This run uses the ASAP7 PDK with modified .lib files. The gates' delay, capacitance and power values were changed, so the results differ from those of the original ASAP7. The other PDK files (.lef, .gds, wire RC) are unchanged.

### config.mk
export PLATFORM = asap7
export DESIGN_NAME = imem_loader
export DESIGN_NICKNAME = d
export VERILOG_FILES = /design/src/rtl/imem_loader_pkg.sv /design/src/rtl/be_word_packer.sv /design/src/rtl/imem_loader.sv
export SDC_FILE = /design/constraint.sdc
export NUM_CORES = 1
export LEC_CHECK = 0
export BC_NLDM_LIB_FILES = /design/modified/asap7sc7p5t_AO_RVT_FF_nldm_211120.lib /design/modified/asap7sc7p5t_INVBUF_RVT_FF_nldm_220122.lib /design/modified/asap7sc7p5t_OA_RVT_FF_nldm_211120.lib /design/modified/asap7sc7p5t_SIMPLE_RVT_FF_nldm_211120.lib /design/modified/asap7sc7p5t_SEQ_RVT_FF_nldm_220123.lib
export BUFFER_PORTS_ARGS = -buffer_cell BUFx2_ASAP7_75t_R
export CORE_ASPECT_RATIO = 0.8
export CORE_MARGIN = 2
export CORE_UTILIZATION = 45
export CORNER = BC
export CTS_CLUSTER_SIZE = 30
export DETAILED_ROUTE_END_ITERATION = 6
export PLACE_DENSITY = 0.75
export REMOVE_ABC_BUFFERS = 1
export SLEW_MARGIN = 20
export SYNTH_ARGS = -nofsm -noshare
export SYNTH_HDL_FRONTEND = slang
export SYNTH_SLANG_ARGS = --single-unit
### constraint.sdc
# times in ps, capacitances in fF
create_clock -name CLK -period 247 [get_ports CLK]
set_input_delay 12.35 -clock CLK [delete_from_list [all_inputs] [get_ports CLK]]
set_output_delay 12.35 -clock CLK [all_outputs]
set_load 0.5 [all_outputs]
### src/rtl/imem_loader_pkg.sv
// Shared definitions for the instruction-memory loader: FSM encoding, memory depth, word size.
// The memory depth is shared with the instruction memory so both sides agree on the array size.
package imem_loader_pkg;

   typedef enum logic [1:0] {
      StIdle    = 2'd0,
      StCollect = 2'd1,
      StWrite   = 2'd2,
      StDone    = 2'd3
   } state_e;

   localparam int unsigned IMEM_DEPTH_BYTES = 100;
   localparam int unsigned WORD_BYTES       = 4;

endpackage

### src/rtl/be_word_packer.sv
// Big-endian byte-to-word packer: the first byte of each group lands in [31:24].
// word_full flags the cycle in which the fourth byte of a group is accepted.
module be_word_packer (
   input  logic        CLK,
   input  logic        Reset,
   input  logic        byte_strobe,
   input  logic [7:0]  byte_in,
   input  logic        clear,
   output logic [31:0] word,
   output logic        word_full
);

   logic [1:0]  lane_q;
   logic [31:0] word_q;

   always_ff @(posedge CLK) begin
      if (!Reset) begin
         lane_q <= 2'd0;
         word_q <= 32'h0;
      end else begin
         if (clear) begin
            lane_q <= 2'd0;
         end else if (byte_strobe) begin
            lane_q <= lane_q + 2'd1;
         end
         // Shifting in from the bottom leaves the first byte in the top lane after four strobes.
         if (byte_strobe && !clear) begin
            word_q <= {word_q[23:0], byte_in};
         end
      end
   end

   assign word      = word_q;
   assign word_full = byte_strobe && (lane_q == 2'd3);

endmodule

### src/rtl/imem_loader.sv
// Streams bytes from a host link into word writes on the instruction memory write port.
// Optional build macro IMEM_LOADER_CHECKSUM_EN adds a mod-256 checksum of accepted bytes.
module imem_loader
   import imem_loader_pkg::*;
#(
   parameter int unsigned DEPTH_BYTES = IMEM_DEPTH_BYTES,
   parameter int unsigned BASE_ADDR   = 0,
   parameter int unsigned CNT_W       = 8
) (
   input  logic             CLK,
   input  logic             Reset,
   input  logic             start,
   input  logic [CNT_W-1:0] num_words,
   input  logic             byte_valid,
   input  logic [7:0]       byte_data,
   output logic             byte_ready,
   output logic             mem_we,
   output logic [31:0]      mem_addr,
   output logic [31:0]      mem_wdata,
   output logic             busy,
   output logic             done,
   output logic             error,
   output logic [CNT_W-1:0] word_count,
   output logic [7:0]       checksum
);

   localparam int unsigned WordShift = $clog2(WORD_BYTES);
   localparam logic [31:0] Capacity  = 32'(DEPTH_BYTES - BASE_ADDR);

   state_e           state_q, state_d;
   logic [CNT_W-1:0] num_q;
   logic [CNT_W-1:0] word_count_q;
   logic             error_q;
   logic [31:0]      addr_q;
   logic [31:0]      wdata_q;

   logic             start_ok;
   logic             accept;
   logic             too_big;
   logic             last_word;
   logic             packer_clear;
   logic             word_full;
   logic [31:0]      packed_word;
   logic [31:0]      write_addr;
   logic [CNT_W+1:0] need_bytes;

   // Two extra bits so num_words * 4 can never wrap before the comparison.
   assign need_bytes   = {2'b00, num_words} << WordShift;
   assign too_big      = 32'(need_bytes) > Capacity;
   assign start_ok     = start && (state_q == StIdle || state_q == StDone);
   assign accept       = byte_valid && byte_ready;
   assign last_word    = (word_count_q + CNT_W'(1)) == num_q;
   assign write_addr   = 32'(BASE_ADDR) + (32'(word_count_q) << WordShift);
   assign packer_clear = start_ok || (state_q == StWrite);

   be_word_packer u_packer (
      .CLK         (CLK),
      .Reset       (Reset),
      .byte_strobe (accept),
      .byte_in     (byte_data),
      .clear       (packer_clear),
      .word        (packed_word),
      .word_full   (word_full)
   );

   always_ff @(posedge CLK) begin
      if (!Reset) begin
         state_q <= StIdle;
      end else begin
         state_q <= state_d;
      end
   end

   always_comb begin
      state_d = state_q;
      unique case (state_q)
         StIdle, StDone: begin
            if (start_ok) begin
               if (too_big || num_words == '0) begin
                  state_d = StDone;
               end else begin
                  state_d = StCollect;
               end
            end
         end
         StCollect: begin
            if (word_full) state_d = StWrite;
         end
         StWrite: begin
            state_d = last_word ? StDone : StCollect;
         end
         default: state_d = StIdle;
      endcase
   end

   always_comb begin
      byte_ready = 1'b0;
      mem_we     = 1'b0;
      busy       = 1'b0;
      done       = 1'b0;
      mem_addr   = addr_q;
      mem_wdata  = wdata_q;
      unique case (state_q)
         StCollect: begin
            byte_ready = 1'b1;
            busy       = 1'b1;
         end
         StWrite: begin
            mem_we    = 1'b1;
            busy      = 1'b1;
            mem_addr  = write_addr;
            mem_wdata = packed_word;
         end
         StDone:  done = 1'b1;
         default: ;
      endcase
   end

   // Address and data registers keep the last written word visible outside the write cycle.
   always_ff @(posedge CLK) begin
      if (!Reset) begin
         num_q        <= '0;
         word_count_q <= '0;
         error_q      <= 1'b0;
         addr_q       <= 32'h0;
         wdata_q      <= 32'h0;
      end else if (start_ok) begin
         num_q        <= num_words;
         word_count_q <= '0;
         error_q      <= too_big;
      end else if (state_q == StWrite) begin
         word_count_q <= word_count_q + CNT_W'(1);
         addr_q       <= write_addr;
         wdata_q      <= packed_word;
      end
   end

   assign word_count = word_count_q;
   assign error      = error_q;

`ifdef IMEM_LOADER_CHECKSUM_EN
   logic [7:0] checksum_q;

   always_ff @(posedge CLK) begin
      if (!Reset) begin
         checksum_q <= 8'h00;
      end else if (start_ok) begin
         checksum_q <= 8'h00;
      end else if (accept) begin
         checksum_q <= checksum_q + byte_data;
      end
   end

   assign checksum = checksum_q;
`else
   assign checksum = 8'h00;
`endif

endmodule

### asap7_excerpts/config.mk
# Some lines of asap7/config.mk
# A value set with ?= is a default, which the design's own settings replace.
export DONT_USE_CELLS          = *x1p*_ASAP7* *xp*_ASAP7*
export DONT_USE_CELLS          += SDF* ICG*
export IO_PLACER_H             ?= M4
export IO_PLACER_V             ?= M5
export PLACE_DENSITY ?= 0.60
export MIN_ROUTING_LAYER       ?= M2
export MIN_CLK_ROUTING_LAYER   ?= M4
export MAX_ROUTING_LAYER       ?= M7
### asap7_excerpts/tech.lef
# Some lines of asap7/lef/asap7_tech_1x_201209.lef
LAYER M2
  TYPE ROUTING ;
  DIRECTION HORIZONTAL ;
  WIDTH 0.018 ;
  PITCH 0.045 0.036 ;
END M2
LAYER M3
  TYPE ROUTING ;
  DIRECTION VERTICAL ;
  PITCH 0.036 ;
  WIDTH 0.018 ;
END M3
LAYER M4
  TYPE ROUTING ;
  DIRECTION HORIZONTAL ;
  PITCH 0.048 ;
  WIDTH 0.024 ;
END M4
LAYER M5
  TYPE ROUTING ;
  DIRECTION VERTICAL ;
  PITCH 0.048 ;
  WIDTH 0.024 ;
END M5
LAYER M6
  TYPE ROUTING ;
  DIRECTION HORIZONTAL ;
  PITCH 0.064 ;
  WIDTH 0.032 ;
END M6
LAYER M7
  TYPE ROUTING ;
  DIRECTION VERTICAL ;
  PITCH 0.064 ;
  WIDTH 0.032 ;
  TYPE ROUTING ;
  DIRECTION VERTICAL ;
END M7
# Some lines of asap7/lef/asap7sc7p5t_28_R_1x_220121a.lef
SITE asap7sc7p5t
  CLASS CORE ;
  SIZE 0.054 BY 0.270 ;
END asap7sc7p5t
### asap7_excerpts/setRC.tcl
# Some lines of asap7/setRC.tcl
# Resistance in kohm and capacitance in fF, per um of wire. Final timing uses extracted values instead.
set_layer_rc -layer M2 -resistance 4.62311E-02 -capacitance 1.84542E-01
set_layer_rc -layer M3 -resistance 3.63251E-02 -capacitance 1.53955E-01
set_layer_rc -layer M4 -resistance 2.03083E-02 -capacitance 1.89434E-01
set_layer_rc -layer M5 -resistance 1.93005E-02 -capacitance 1.71593E-01
set_layer_rc -layer M6 -resistance 1.18619E-02 -capacitance 1.76146E-01
set_layer_rc -layer M7 -resistance 1.25311E-02 -capacitance 1.47030E-01
set_wire_rc -signal -resistance 3.23151E-02 -capacitance 1.73323E-01
set_wire_rc -clock -resistance 5.13971E-02 -capacitance 1.44549E-01
### asap7_excerpts/modified/cells.lib
/* modified .lib: these are not the original PDK's values */
/* Excerpt of the modified library that the flow read. Cells: for some kinds of gate, the type with
   the most instances after synthesis of the first run. It also covers part of the worst setup path
   after synthesis of the first run. Some of that path's arcs have their delay table, with only the
   index points near the path's slews and loads. Further tables are examples, with their first few
   index points only. Units and nominal conditions, the same in each file, are given once.
   Everything else is left out. */
/* /design/modified/asap7sc7p5t_AO_RVT_FF_nldm_211120.lib (modified) */
library (asap7sc7p5t_AO_RVT_FF_nldm_211120) {
  delay_model : table_lookup;
  capacitive_load_unit (1,ff);
  leakage_power_unit : "1pW";
  time_unit : "1ps";
  voltage_unit : "1V";
  input_threshold_pct_fall : 50;
  input_threshold_pct_rise : 50;
  nom_voltage : 0.77;
  output_threshold_pct_fall : 50;
  output_threshold_pct_rise : 50;
  slew_lower_threshold_pct_fall : 10;
  slew_lower_threshold_pct_rise : 10;
  slew_upper_threshold_pct_fall : 90;
  slew_upper_threshold_pct_rise : 90;
  lu_table_template (delay_template_7x7_x1) {
    variable_1 : input_net_transition;
    variable_2 : total_output_net_capacitance;
  }
  cell (AO31x2_ASAP7_75t_R) {
    area : 0.23328;
    pin (Y) {
      direction : output;
      function : "(A1 * A2 * A3) + (B)";
      timing () {
        related_pin : "A3";
        timing_sense : positive_unate;
        timing_type : combinational;
        cell_rise (delay_template_7x7_x1) {
          index_1 ("5, 10");
          index_2 ("1.44, 2.88");
          values ( \
            "12.3969, 14.3898", \
            "12.9581, 14.9467" \
          );
        }
      }
    }
    pin (A1) {
      direction : input;
      capacitance : 0.877993;
    }
    pin (A2) {
      direction : input;
      capacitance : 0.821946;
    }
    pin (A3) {
      direction : input;
      capacitance : 0.814796;
    }
    pin (B) {
      direction : input;
      capacitance : 0.707139;
    }
  }
  cell (AOI21x1_ASAP7_75t_R) {
    area : 0.11664;
    leakage_power () {
      value : 52.5152;
    }
    pin (Y) {
      direction : output;
      function : "(!A1 * !B) + (!A2 * !B)";
    }
    pin (A1) {
      direction : input;
      capacitance : 0.880251;
    }
    pin (A2) {
      direction : input;
      capacitance : 0.773737;
    }
    pin (B) {
      direction : input;
      capacitance : 0.88155;
    }
  }
}
/* /design/modified/asap7sc7p5t_INVBUF_RVT_FF_nldm_220122.lib (modified) */
library (asap7sc7p5t_INVBUF_RVT_FF_nldm_211120) {
  lu_table_template (delay_template_7x7_x1) {
    variable_1 : input_net_transition;
    variable_2 : total_output_net_capacitance;
  }
  cell (BUFx2_ASAP7_75t_R) {
    area : 0.0729;
    leakage_power () {
      value : 73.9318;
    }
    pin (Y) {
      direction : output;
      function : "A";
    }
    pin (A) {
      direction : input;
      capacitance : 0.525108;
    }
  }
  cell (BUFx6f_ASAP7_75t_R) {
    area : 0.1458;
    pin (Y) {
      direction : output;
      function : "A";
      timing () {
        related_pin : "A";
        timing_sense : positive_unate;
        timing_type : combinational;
        cell_fall (delay_template_7x7_x1) {
          index_1 ("10, 20");
          index_2 ("2.88, 5.76");
          values ( \
            "12.1622, 13.6355", \
            "14.9609, 16.4571" \
          );
        }
      }
    }
    pin (A) {
      direction : input;
      capacitance : 1.21318;
    }
  }
  cell (INVx1_ASAP7_75t_R) {
    area : 0.04374;
    leakage_power () {
      value : 34.247;
    }
    pin (Y) {
      direction : output;
      function : "!A";
      timing () {
        related_pin : "A";
        timing_sense : negative_unate;
        timing_type : combinational;
        cell_rise (delay_template_7x7_x1) {
          index_1 ("5, 10, 20");
          index_2 ("0.72, 1.44");
          values ( \
            "4.7877, 6.60815", \
            "6.15016, 8.15834", \
            "8.0783, 10.7458" \
          );
        }
      }
    }
    pin (A) {
      direction : input;
      capacitance : 0.656367;
    }
  }
}
/* /design/modified/asap7sc7p5t_OA_RVT_FF_nldm_211120.lib (modified) */
library (asap7sc7p5t_OA_RVT_FF_nldm_211120) {
  lu_table_template (delay_template_7x7_x1) {
    variable_1 : input_net_transition;
    variable_2 : total_output_net_capacitance;
  }
  cell (OA211x2_ASAP7_75t_R) {
    area : 0.11664;
    leakage_power () {
      value : 129.647;
    }
    pin (Y) {
      direction : output;
      function : "(A1 * B * C) + (A2 * B * C)";
      timing () {
        related_pin : "A1";
        timing_sense : positive_unate;
        timing_type : combinational;
        cell_rise (delay_template_7x7_x1) {
          index_1 ("5, 10");
          index_2 ("1.44, 2.88");
          values ( \
            "15.6808, 18.0172", \
            "16.8307, 19.0897" \
          );
        }
      }
    }
    pin (A1) {
      direction : input;
      capacitance : 0.427521;
    }
    pin (A2) {
      direction : input;
      capacitance : 0.450631;
    }
    pin (B) {
      direction : input;
      capacitance : 0.345243;
    }
    pin (C) {
      direction : input;
      capacitance : 0.353336;
    }
  }
}
/* /design/modified/asap7sc7p5t_SIMPLE_RVT_FF_nldm_211120.lib (modified) */
library (asap7sc7p5t_SIMPLE_RVT_FF_nldm_250407) {
  lu_table_template (delay_template_7x7) {
    variable_1 : input_net_transition;
    variable_2 : total_output_net_capacitance;
  }
  power_lut_template (power_template_7x7) {
    variable_1 : input_transition_time;
    variable_2 : total_output_net_capacitance;
  }
  cell (AND2x2_ASAP7_75t_R) {
    area : 0.08748;
    cell_leakage_power : 53.9198;
    leakage_power () {
      value : 53.9198;
    }
    pin (Y) {
      direction : output;
      function : "(A * B)";
      internal_power () {
        related_pin : "B";
        rise_power (power_template_7x7) {
          index_1 ("5, 10, 20");
          index_2 ("1.44, 2.88");
          values ( \
            "0.600573, 0.620628", \
            "0.591492, 0.609022", \
            "0.580063, 0.590906" \
          );
        }
      }
    }
    pin (A) {
      direction : input;
      capacitance : 0.559872;
    }
    pin (B) {
      direction : input;
      capacitance : 0.571241;
    }
  }
  cell (AND5x1_ASAP7_75t_R) {
    area : 0.11664;
    pin (Y) {
      direction : output;
      function : "(A * B * C * D * E)";
      timing () {
        related_pin : "C";
        timing_sense : positive_unate;
        timing_type : combinational;
        cell_rise (delay_template_7x7) {
          index_1 ("5, 10");
          index_2 ("5.76, 11.52, 23.04");
          values ( \
            "28.5731, 39.3933, 60.1119", \
            "29.1578, 39.9838, 60.7039" \
          );
        }
      }
    }
    pin (A) {
      direction : input;
      capacitance : 0.560123;
    }
    pin (B) {
      direction : input;
      capacitance : 0.515829;
    }
    pin (C) {
      direction : input;
      capacitance : 0.51443;
    }
    pin (D) {
      direction : input;
      capacitance : 0.514111;
    }
    pin (E) {
      direction : input;
      capacitance : 0.554801;
    }
  }
  cell (NAND2x1_ASAP7_75t_R) {
    area : 0.08748;
    cell_leakage_power : 42.3532;
    leakage_power () {
      value : 42.3532;
    }
    pin (Y) {
      direction : output;
      function : "(!A) + (!B)";
      timing () {
        related_pin : "A";
        timing_sense : negative_unate;
        timing_type : combinational;
        cell_rise (delay_template_7x7) {
          index_1 ("5, 10, 20");
          index_2 ("0.72, 1.44");
          values ( \
            "5.81621, 7.3179", \
            "7.04549, 8.55615", \
            "9.22072, 11.0182" \
          );
        }
      }
      internal_power () {
        related_pin : "B";
        rise_power (power_template_7x7) {
          index_1 ("5, 10");
          index_2 ("0.72, 1.44, 2.88");
          values ( \
            "0.261582, 0.285994, 0.30833", \
            "0.238578, 0.259758, 0.284393" \
          );
        }
      }
    }
    pin (A) {
      direction : input;
      capacitance : 1.10056;
    }
    pin (B) {
      direction : input;
      capacitance : 1.10216;
    }
  }
  cell (NOR2x1_ASAP7_75t_R) {
    area : 0.08748;
    cell_leakage_power : 37.6158;
    leakage_power () {
      value : 37.6158;
    }
    pin (Y) {
      direction : output;
      function : "(!A * !B)";
      timing () {
        related_pin : "A";
        timing_sense : negative_unate;
        timing_type : combinational;
        cell_rise (delay_template_7x7) {
          index_1 ("5, 10");
          index_2 ("0.72, 1.44");
          values ( \
            "5.69748, 7.28375", \
            "6.72087, 8.35777" \
          );
        }
      }
    }
    pin (A) {
      direction : input;
      capacitance : 0.969602;
    }
    pin (B) {
      direction : input;
      capacitance : 0.982729;
    }
  }
  cell (OR3x1_ASAP7_75t_R) {
    area : 0.08748;
    cell_leakage_power : 42.2279;
    leakage_power () {
      value : 42.2279;
    }
    pin (Y) {
      direction : output;
      function : "(A) + (B) + (C)";
    }
    pin (A) {
      direction : input;
      capacitance : 0.594862;
    }
    pin (B) {
      direction : input;
      capacitance : 0.558;
    }
    pin (C) {
      direction : input;
      capacitance : 0.588104;
    }
  }
  cell (OR5x1_ASAP7_75t_R) {
    area : 0.11664;
    pin (Y) {
      direction : output;
      function : "(A) + (B) + (C) + (D) + (E)";
      timing () {
        related_pin : "B";
        timing_sense : positive_unate;
        timing_type : combinational;
        cell_fall (delay_template_7x7) {
          index_1 ("5, 10");
          index_2 ("2.88, 5.76");
          values ( \
            "29.8325, 36.8823", \
            "30.6268, 37.6757" \
          );
        }
      }
    }
    pin (A) {
      direction : input;
      capacitance : 0.516279;
    }
    pin (B) {
      direction : input;
      capacitance : 0.475455;
    }
    pin (C) {
      direction : input;
      capacitance : 0.473631;
    }
    pin (D) {
      direction : input;
      capacitance : 0.474001;
    }
    pin (E) {
      direction : input;
      capacitance : 0.511101;
    }
  }
  cell (TIELOx1_ASAP7_75t_R) {
    area : 0.04374;
    cell_leakage_power : 0.973785;
    leakage_power () {
      value : 0.973785;
    }
    pin (L) {
      direction : output;
      function : "0";
    }
  }
  cell (XNOR2x2_ASAP7_75t_R) {
    area : 0.16038;
    cell_leakage_power : 197.587;
    leakage_power () {
      value : 197.587;
    }
    pin (Y) {
      direction : output;
      function : "(A * B) + (!A * !B)";
      timing () {
        related_pin : "A";
        timing_sense : non_unate;
        timing_type : combinational;
        cell_rise (delay_template_7x7) {
          index_1 ("5, 10");
          index_2 ("1.44, 2.88, 5.76");
          values ( \
            "12.2338, 13.5716, 15.9734", \
            "12.9155, 14.2565, 16.6558" \
          );
        }
      }
    }
    pin (A) {
      direction : input;
      capacitance : 0.844147;
    }
    pin (B) {
      direction : input;
      capacitance : 0.791185;
    }
  }
}
/* /design/modified/asap7sc7p5t_SEQ_RVT_FF_nldm_220123.lib (modified) */
library (asap7sc7p5t_SEQ_RVT_FF_nldm_220123) {
  lu_table_template (delay_template_7x7) {
    variable_1 : input_net_transition;
    variable_2 : total_output_net_capacitance;
  }
  power_lut_template (passive_power_template_7x1) {
    variable_1 : input_transition_time;
  }
  cell (DFFHQNx1_ASAP7_75t_R) {
    area : 0.2916;
    leakage_power () {
      value : 138.642;
    }
    pin (QN) {
      direction : output;
      function : "IQN";
      timing () {
        related_pin : "CLK";
        timing_sense : non_unate;
        timing_type : rising_edge;
        cell_fall (delay_template_7x7) {
          index_1 ("5, 10");
          index_2 ("0.72, 1.44");
          values ( \
            "21.2659, 23.6207", \
            "22.2724, 24.6293" \
          );
        }
      }
    }
    pin (CLK) {
      direction : input;
      capacitance : 0.354967;
      internal_power () {
        when : "(!D * !QN)";
        fall_power (passive_power_template_7x1) {
          index_1 ("5, 10, 20");
          values ( \
            "1.01461, 1.00642, 0.999135" \
          );
        }
      }
    }
    pin (D) {
      direction : input;
      capacitance : 0.422518;
    }
    ff (IQN,IQNN) {
      clocked_on : "CLK";
      next_state : "!D";
    }
  }
}
(results with the modified .lib)
; ---- The excerpt's cells in the synthesized netlist of the first run
[synth_cell_usage]
columns = lib_cell, n, area_um2
row1 = DFFHQNx1, 117, 34.117
row2 = BUFx2, 79, 5.759
row3 = AND2x2, 70, 6.124
row4 = NAND2x1, 69, 6.036
row5 = OA211x2, 42, 4.899
row6 = INVx1, 30, 1.312
row7 = NOR2x1, 25, 2.187
row8 = AOI21x1, 17, 1.983
row9 = XNOR2x2, 9, 1.443
row10 = OR3x1, 7, 0.612
row11 = BUFx6f, 3, 0.437
row12 = AND5x1, 3, 0.350
row13 = OR5x1, 2, 0.233
row14 = AO31x2, 1, 0.233
row15 = TIELOx1, 1, 0.044
row16 = other types (15), 81, 8.690
row17 = total, 556, 74.460

; ---- Worst setup path after synthesis of the first run, arc by arc
; No wires, ideal clock.
[synth_launch]
kind = flip-flop to flip-flop
launch_clock_arrival_ps = 0.0
[synth_path_arcs]
columns = lib_cell, pins, edges, input_transition_ps, load_cap_fF, cell_delay_ps, t_out_ps
row1 = DFFHQNx1, CLK to QN, rise to fall, 0.0, 1.21, 21.9, 21.9
row2 = BUFx6f, A to Y, fall to fall, 10.5, 5.32, 13.5, 35.4
row3 = OR5x1, B to Y, fall to fall, 7.2, 3.45, 31.6, 67.0
row4 = OR2x2, B to Y, fall to fall, 21.0, 2.34, 18.7, 85.7
row5 = XNOR2x2, A to Y, fall to rise, 8.7, 0.51, 11.9, 97.5
row6 = AND5x1, C to Y, rise to rise, 3.7, 0.81, 19.1, 116.7
row7 = AO31x2, A3 to Y, rise to rise, 8.8, 0.42, 11.4, 128.1
[synth_path_end]
arrival_time_ps = 128.1
t_required_ps = 237.2
path_slack_ps = 109.1

(results with the modified .lib)
==> out/qor.yml, run 1 <==
drt:
  first_pass_iters: 4
  vias: 4798
  ant_nets: 0
  avgViaCountPerCell: 6.519
  drtIter0Drc: 102
  drc: 0
  wl_per_cell_um: 1.977
  drt-total-wl_um: 1455
grt:
  grt.busiest_layer: "M2"
  grt_first_pass_wirelength_um: 2276
  grt_pass1_vias: 4521
  grtUsageTotal_pct: 6.124
  grt_max_degree: 67
  use_m3_pct: 10.59
  globalRoutem2Util_pct: 13.38
  grt_overflow: 0
  m4_usage_pct: 4.593
worst_setup_path:
  end_kind: "primary output"
  crit_path_max_fanout: 66
  ff2ff_path_depth: 5
  r2r_end: "u_packer.word[5]"
  path_class: "flop to primary output"
  cp_slowest_stage_delay_ps: 32
  critPathSlowestCell: "DFFHQNx1"
  startpoint: "state_q[1]"
  worst-r2r-setup-slack_ps: 65
  start_kind: "flop"
  critPathRequiredTime_ps: 235
  arrival_ps: 222
  crit_end: "mem_wdata[23]"
  crit_chain: "INVx2 -> NAND2x1 -> BUFx6f -> OA21x2 -> BUFx2"
  r2r-start: "state_q[0]"
sta:
  skew_ps: 2.807
  slew_violations: 0
  worst_pin_slew_ps: 137.8
  post-route-period-util_pct: 94.94
  hold_violations: 0
  setup_viol: 0
  fmax_mhz: 4264
  fin_crit_ps: 234.5
  rsz0062_at_grt: "false"
  slew_headroom_pct: 56.93
  setup_slack_ps: 12.49
clock_network:
  cts_tree: "done"
  clk_pin_slew_ps: 9
  insertion_delay_ps: 52
  postCtsSetupRepairBufs: 0
  cts_buffers: 17
  cts_buffer_depth: 2
  root_buffer: "BUFx4"
  clock_sinks: 117
  cts-htree-levels: 4
synthesis:
  yosysUniqueCellTypes: 30
  synthTopCellsByArea: "DFFHQNx1, AND2x2, NAND2x1"
  yosys.area.top_type: "DFFHQNx1"
  synth_top_area_share_pct: 45.82
  syn_inst: 556
  synth.most_common_cell: "DFFHQNx1"
  ys_warn_count: 1
  async_flop_share_pct: 0
  synth_top_cells_by_count: "DFFHQNx1, BUFx2, AND2x2"
  synth_area_um2: 74.46
  seq_area_frac_synth_pct: 45.82
  ys_ff_latch: 117
  syn_avg_cell_area_um2: 0.1339
  ys.flop_type: "DFFHQNx1"
pwr:
  total_leakage_power_nw: 48.14
  swShare_pct: 23.01
  p_int_mw: 1.887
  power.share.clock_pct: 25.1
  p_per_area_nw_per_um2: 28540
  comb_power_share_pct: 22.8
  irDropWorstVdd_uv: 9099
  power_switching_mw: 0.5637
  pwr-share-seq_pct: 52.0
place:
  dpl.hpwl_um: 985.1
  gp_congestion: 0.5636
  port-buffer-count: 96
  place_area_um2: 77.38
  place_inst: 656
  pre_cts_ws_ps: 78.00
outcome:
  status: "finished clean"
layout:
  drive_gt1_share_pct: 51.84
  stdcell_area_um2: 85.86
  num_antenna_cells: 0
  final_cell_count_no_fill: 736
  final_util_pct: 52.91
  layout.nets: 659
  area_delta_synth_final_pct: 15.31
flow_run:
  drv_cap: 0
die:
  die-area_um2: 285.0
  core_um2: 162.3
  die_w_um: 18.38
  row_count: 42
  num_io_pins: 105
  start_util_pct: 45.89
  dieHeight_um: 15.51
hold_path:
  hp-class: "input port to flop"
  hold_depth: 2
-- sequential cells by signal, indices dropped and copies added, names as in the netlist --
signal	count
addr_q	32
u_packer.word	32
state_q	2
word_count	8
num_q	8
u_packer.lane_q	2
wdata_q	32
error	1
-- what timing repair did --
action | CTS | global route
hold buffers | 45 | 3
setup endpoints to repair | 0 | 0
hold endpoints to repair | 19 | 3
gates resized for setup | 0 | 0
-- power by group through the flow --
| stage | combinational [mW] | clock [mW] | sequential [mW] |
|---|---|---|---|
| final | 0.559 | 0.616 | 1.27 |
| after global routing | 0.595 | 0.645 | 1.28 |
| after CTS | 0.564 | 0.623 | 1.28 |
| after detailed placement | 0.542 | 0 | 1.30 |
| after global placement | 0.536 | 0 | 1.30 |
| after floorplan | 0.403 | 0 | 1.30 |
-- worst min-delay path by stage --
stage / slack (ps) / to / from
5_1_grt: 0.006 / u_packer.word[4] / byte_data[4]
6_report: 0.07 / addr_q[19] / Reset
3_3_place_gp: 29 / wdata_q[31] / wdata_q[31]
4_1_cts: 0.009 / u_packer.word[6] / byte_data[6]
3_5_place_dp: 30 / wdata_q[5] / wdata_q[5]
2_1_floorplan: 14 / state_q[0] / Reset
-- cells in the final DEF (no fill, tap or decap) --
cell type | netlist | final
OR5x1 | 2 | 2
INVx3 | 0 | 3
INVx2 | 2 | 7
TIELOx1 | 1 | 8
DFFHQNx1 | 117 | 117
XNOR2x2 | 9 | 9
BUFx16f | 0 | 2
AOI21x1 | 17 | 17
BUFx10 | 0 | 16
NOR2x1 | 25 | 25
AO21x1 | 4 | 4
INVx1 | 30 | 31
NAND2x1 | 69 | 69
XOR2x2 | 5 | 5
AND5x1 | 3 | 3
XNOR2x1 | 1 | 1
BUFx2 | 79 | 145
AND3x1 | 19 | 19
AO32x1 | 6 | 6
BUFx6f | 3 | 3
AND2x2 | 70 | 70
AO33x2 | 1 | 1
BUFx4 | 0 | 1
OR4x1 | 2 | 2
AND3x4 | 1 | 1
OA211x2 | 42 | 42
OR3x1 | 7 | 7
OA21x2 | 25 | 25
OAI21x1 | 3 | 3
BUFx3 | 7 | 2
AO31x2 | 1 | 1
BUFx4f | 1 | 3
OR2x2 | 2 | 2
-- final cells by class --
class,count,area [um2]
fill,804,76.41
sequential,117,34.12
multi-input combinational,314,31.42
timing repair buffer,149,11.11
clock buffer,23,4.432
tap,84,2.449
inverter,32,1.429
clock inverter,9,0.5540
tie,8,0.3499
-- kinds of logic after synthesis --
kind of cell           count (synthesis)  share of synthesized area (%)
other                                  1                        0.05874
flip-flops                           117                          45.82
XOR/XNOR                              15                          3.250
AND/OR/NAND/NOR                      200                          23.89
AO/OA/AOI/OAI                         99                          15.06
buffers and inverters                124                          11.92
-- per-stage QoR --
| step | TNS, ps | hold WS, ps | power [mW] |
|---|---|---|---|
| global route | 0 | 0.005614 | 2.518 |
| finish | 0 | 0.07076 | 2.450 |
| global placement | 0 | 29.31 | 1.834 |
| floorplan | -1762 | 14.23 | 1.699 |
| detailed placement | 0 | 29.52 | 1.841 |
| CTS | 0 | 0.009485 | 2.462 |
-- metal layers --
layer,vias up,wire [um]
M1,1913,-
M2,2548,593
M3,273,627
M4,64,195
M5,0,39
M6,0,0
M7,-,0
-- worst max-delay path: cells and delay by family (launching register included) --
kind / cells / cell delay [ps]
buffers and inverters: 3 / 67
DFF: 1 / 32
and+or+nand+nor: 1 / 19
AOI/OAI and AO/OA: 1 / 24
(Power assumes the default switching activity.)
==> inputs of run 2 (changes only) <==
--- a/config.mk
+++ b/config.mk
@@ -8,7 +8,6 @@
 export BC_NLDM_LIB_FILES = /design/modified/asap7sc7p5t_AO_RVT_FF_nldm_211120.lib /design/modified/asap7sc7p5t_INVBUF_RVT_FF_nldm_220122.lib /design/modified/asap7sc7p5t_OA_RVT_FF_nldm_211120.lib /design/modified/asap7sc7p5t_SIMPLE_RVT_FF_nldm_211120.lib /design/modified/asap7sc7p5t_SEQ_RVT_FF_nldm_220123.lib
 export BUFFER_PORTS_ARGS = -buffer_cell BUFx2_ASAP7_75t_R
 export CORE_ASPECT_RATIO = 0.8
-export CORE_MARGIN = 2
 export CORE_UTILIZATION = 45
 export CORNER = BC
 export CTS_CLUSTER_SIZE = 30
(results with the modified .lib)
==> run 2 against run 1 <==
Against the previous run:
- the flow now finishes with violations (setup timing)
- sequential share of layout area fell by 0.35 points
- clock-buffer cell count rose by 1
- via count decreased by 2.4%
- wire length decreased by 9.4%
- final cell count is 0.41% higher
- first-iteration DRC count rose by 18%
- total power up 1.0%
- critical path depth did not move
- critical endpoint is now mem_wdata[30]
==> out/qor.yml, run 2 (synthesis results as in run 1) <==
layout:
  num_antenna_cells: 0  # unchanged
  area_delta_synth_final_pct: 16.35
  final_common_cell: "BUFx2"
  drive_gt1_share_pct: 51.91  # +0.068 points
  layout.nets: 662  # +0.46%
  most-common-layout-cells: "BUFx2, DFFHQNx1, AND2x2"
  final_util_pct: 53.39  # +0.48 points
pwr:
  p_int_mw: 1.917  # +1.6%
  power_switching_mw: 0.5579  # -1.0%
  swShare_pct: 22.54  # -0.47 points
  power.share.clock_pct: 25.8  # +0.7 points
  pwr-share-seq_pct: 51.6  # -0.4 points
  total_leakage_power_nw: 49.03  # +1.9%
  p_per_area_nw_per_um2: 28570  # +0.12%
  total_power_mw: 2.475  # +1.0%
  irDropWorstVdd_uv: 8115  # -11%
  comb_power_share_pct: 22.6  # -0.2 points
worst_setup_path:
  cp_slowest_stage_delay_ps: 32  # about the same
  r2r_end: "wdata_q[30]"
  start_kind: "flop"
  ff2ff_path_depth: 5  # unchanged
  r2r-start: "state_q[1]"
  critPathRequiredTime_ps: 235  # about the same
  critPathSlowestCell: "DFFHQNx1"
  crit_chain: "INVx2 -> NAND2x2 -> BUFx24 -> OA21x2 -> BUFx2"
  crit_path_max_fanout: 57  # -14%
  worst-r2r-setup-slack_ps: 57  # -8 ps
  arrival_ps: 237  # +15 ps
  end_kind: "primary output"
  path_class: "flop to primary output"
sta:
  worst_pin_slew_ps: 134.0  # -3.808 ps
  setup_viol: 6  # +6
  fmax_mhz: 4004  # -6.1%
  setup_slack_ps: -2.734  # -15.22 ps
  timing.setup.tns_ps: -14.35  # -14.35 ps
  slew_headroom_pct: 58.12  # +1.2 points
  skew_ps: 3.506  # +0.6988 ps
  slew_violations: 0  # unchanged
  rsz0062_at_grt: "false"
  hold_violations: 0  # unchanged
  post-route-period-util_pct: 101.1  # +6.2 points
  fin_crit_ps: 249.7  # +15.22 ps
hold_path:
  hold_end: "error"
  hold_depth: 4  # +2
  hp-class: "input port to flop"
  hold_start: "num_words[7]"
clock_network:
  cts_buffers: 17  # unchanged
  clock_sinks: 117  # unchanged
  cts_tree: "done"
  insertion_delay_ps: 53  # about the same
  postCtsSetupRepairBufs: 0  # unchanged
  root_buffer: "BUFx4"
  cts-htree-levels: 4  # unchanged
  clk_pin_slew_ps: 9  # about the same
  cts_buffer_depth: 2  # unchanged
grt:
  grt_first_pass_wirelength_um: 2117  # -7.0%
  grt_max_degree: 58  # -13%
  grtUsageTotal_pct: 7.510  # +1.4 points
  grt_pass1_vias: 4522  # +0.022%
  grt_overflow: 0  # unchanged
die:
  core_um2: 162.3  # unchanged
  num_io_pins: 105  # unchanged
  row_count: 42  # unchanged
  dieHeight_um: 13.51  # -13%
  die_w_um: 16.38  # -11%
  start_util_pct: 45.89  # unchanged
  die-area_um2: 221.2  # -22%
drt:
  ant_nets: 0  # unchanged
  first_pass_iters: 4  # unchanged
  avgViaCountPerCell: 6.337  # -2.8%
  drtIter0Drc: 120  # +18%
  drc: 0  # unchanged
  vias: 4683  # -2.4%
  wl_per_cell_um: 1.783  # -9.8%
  drt-total-wl_um: 1318  # -9.4%
place:
  dpl.hpwl_um: 886  # -10%
  gp_congestion: 0.5594  # -0.75%
  pre_cts_ws_ps: 51.70  # -26.30 ps
  port-buffer-count: 96  # unchanged
flow_run:
  drv_cap: 0  # unchanged
outcome:
  status: "finished with violations"
  violations: "setup timing"
[run 2: how the worst max path moves through the flow]
| stage | endpoint | start | depth (start not counted) | slack [ps] |
|---|---|---|---|---|
| after floorplan | addr_q[0] | state_q[0] | 4 | -39 |
| after global placement | mem_addr[31] | state_q[1] | 5 | 59 |
| after detailed placement | mem_addr[21] | state_q[1] | 5 | 52 |
| after CTS | mem_addr[21] | state_q[1] | 5 | 4 |
| after global routing | mem_wdata[27] | state_q[1] | 5 | 8 |
| final | mem_wdata[30] | state_q[1] | 5 | -3 |
[run 2: power by group through the flow]
stage,combinational [mW],clock [mW],sequential (mW)
6_report,0.560,0.639,1.28
4_1_cts,0.562,0.646,1.28
5_1_grt,0.595,0.672,1.28
2_1_floorplan,0.403,0,1.30
3_5_place_dp,0.541,0,1.30
3_3_place_gp,0.536,0,1.30
[run 2: layer usage]
| metal | vias to the layer above | routed length [um] | global-route usage (%) |
|---|---|---|---|
| M7 | - | 0 | 0 |
| M6 | 0 | 0 | 0 |
| M5 | 0 | 33 | 2.067 |
| M4 | 48 | 169 | 5.252 |
| M3 | 245 | 570 | 13.00 |
| M2 | 2470 | 544 | 16.88 |
| M1 | 1920 | - | - |
[run 2: per-stage QoR]
| step | hold WS [ps] | area, um2 | cells |
|---|---|---|---|
| 2_1_floorplan | 14.23 | 67.32 | 471 |
| 3_3_place_gp | 29.47 | 77.61 | 656 |
| 3_5_place_dp | 29.39 | 77.61 | 656 |
| 4_1_cts | 0.3248 | 86.21 | 734 |
| 5_1_grt | -0.02904 | 86.63 | 739 |
| 6_report | 2.341 | 86.63 | 739 |
[run 2: layout make-up]
type | instances | area, um2
Fill cell | 781 | 75.64
Inverter | 32 | 1.443
Sequential cell | 117 | 34.12
Tap cell | 84 | 2.449
Multi-Input combinational cell | 314 | 31.48
Clock inverter | 8 | 0.4811
Tie cell | 8 | 0.3499
Timing Repair Buffer | 152 | 11.56
Clock buffer | 24 | 4.753
[run 2: critical path: cells and delay by family, from the launching register on]
family | cells | cell delay (ps)
buf+inv | 3 | 64
simple gates | 1 | 28
compound gates | 1 | 24
flops | 1 | 32
[run 2: repair_timing]
item / 4_1_cts / 5_1_grt
hold endpoints to repair: 19 / 5
setup endpoints to repair: 25 / 51
cloned: 0 / 0
hold buffers: 46 / 5
resized for setup: 1 / 1
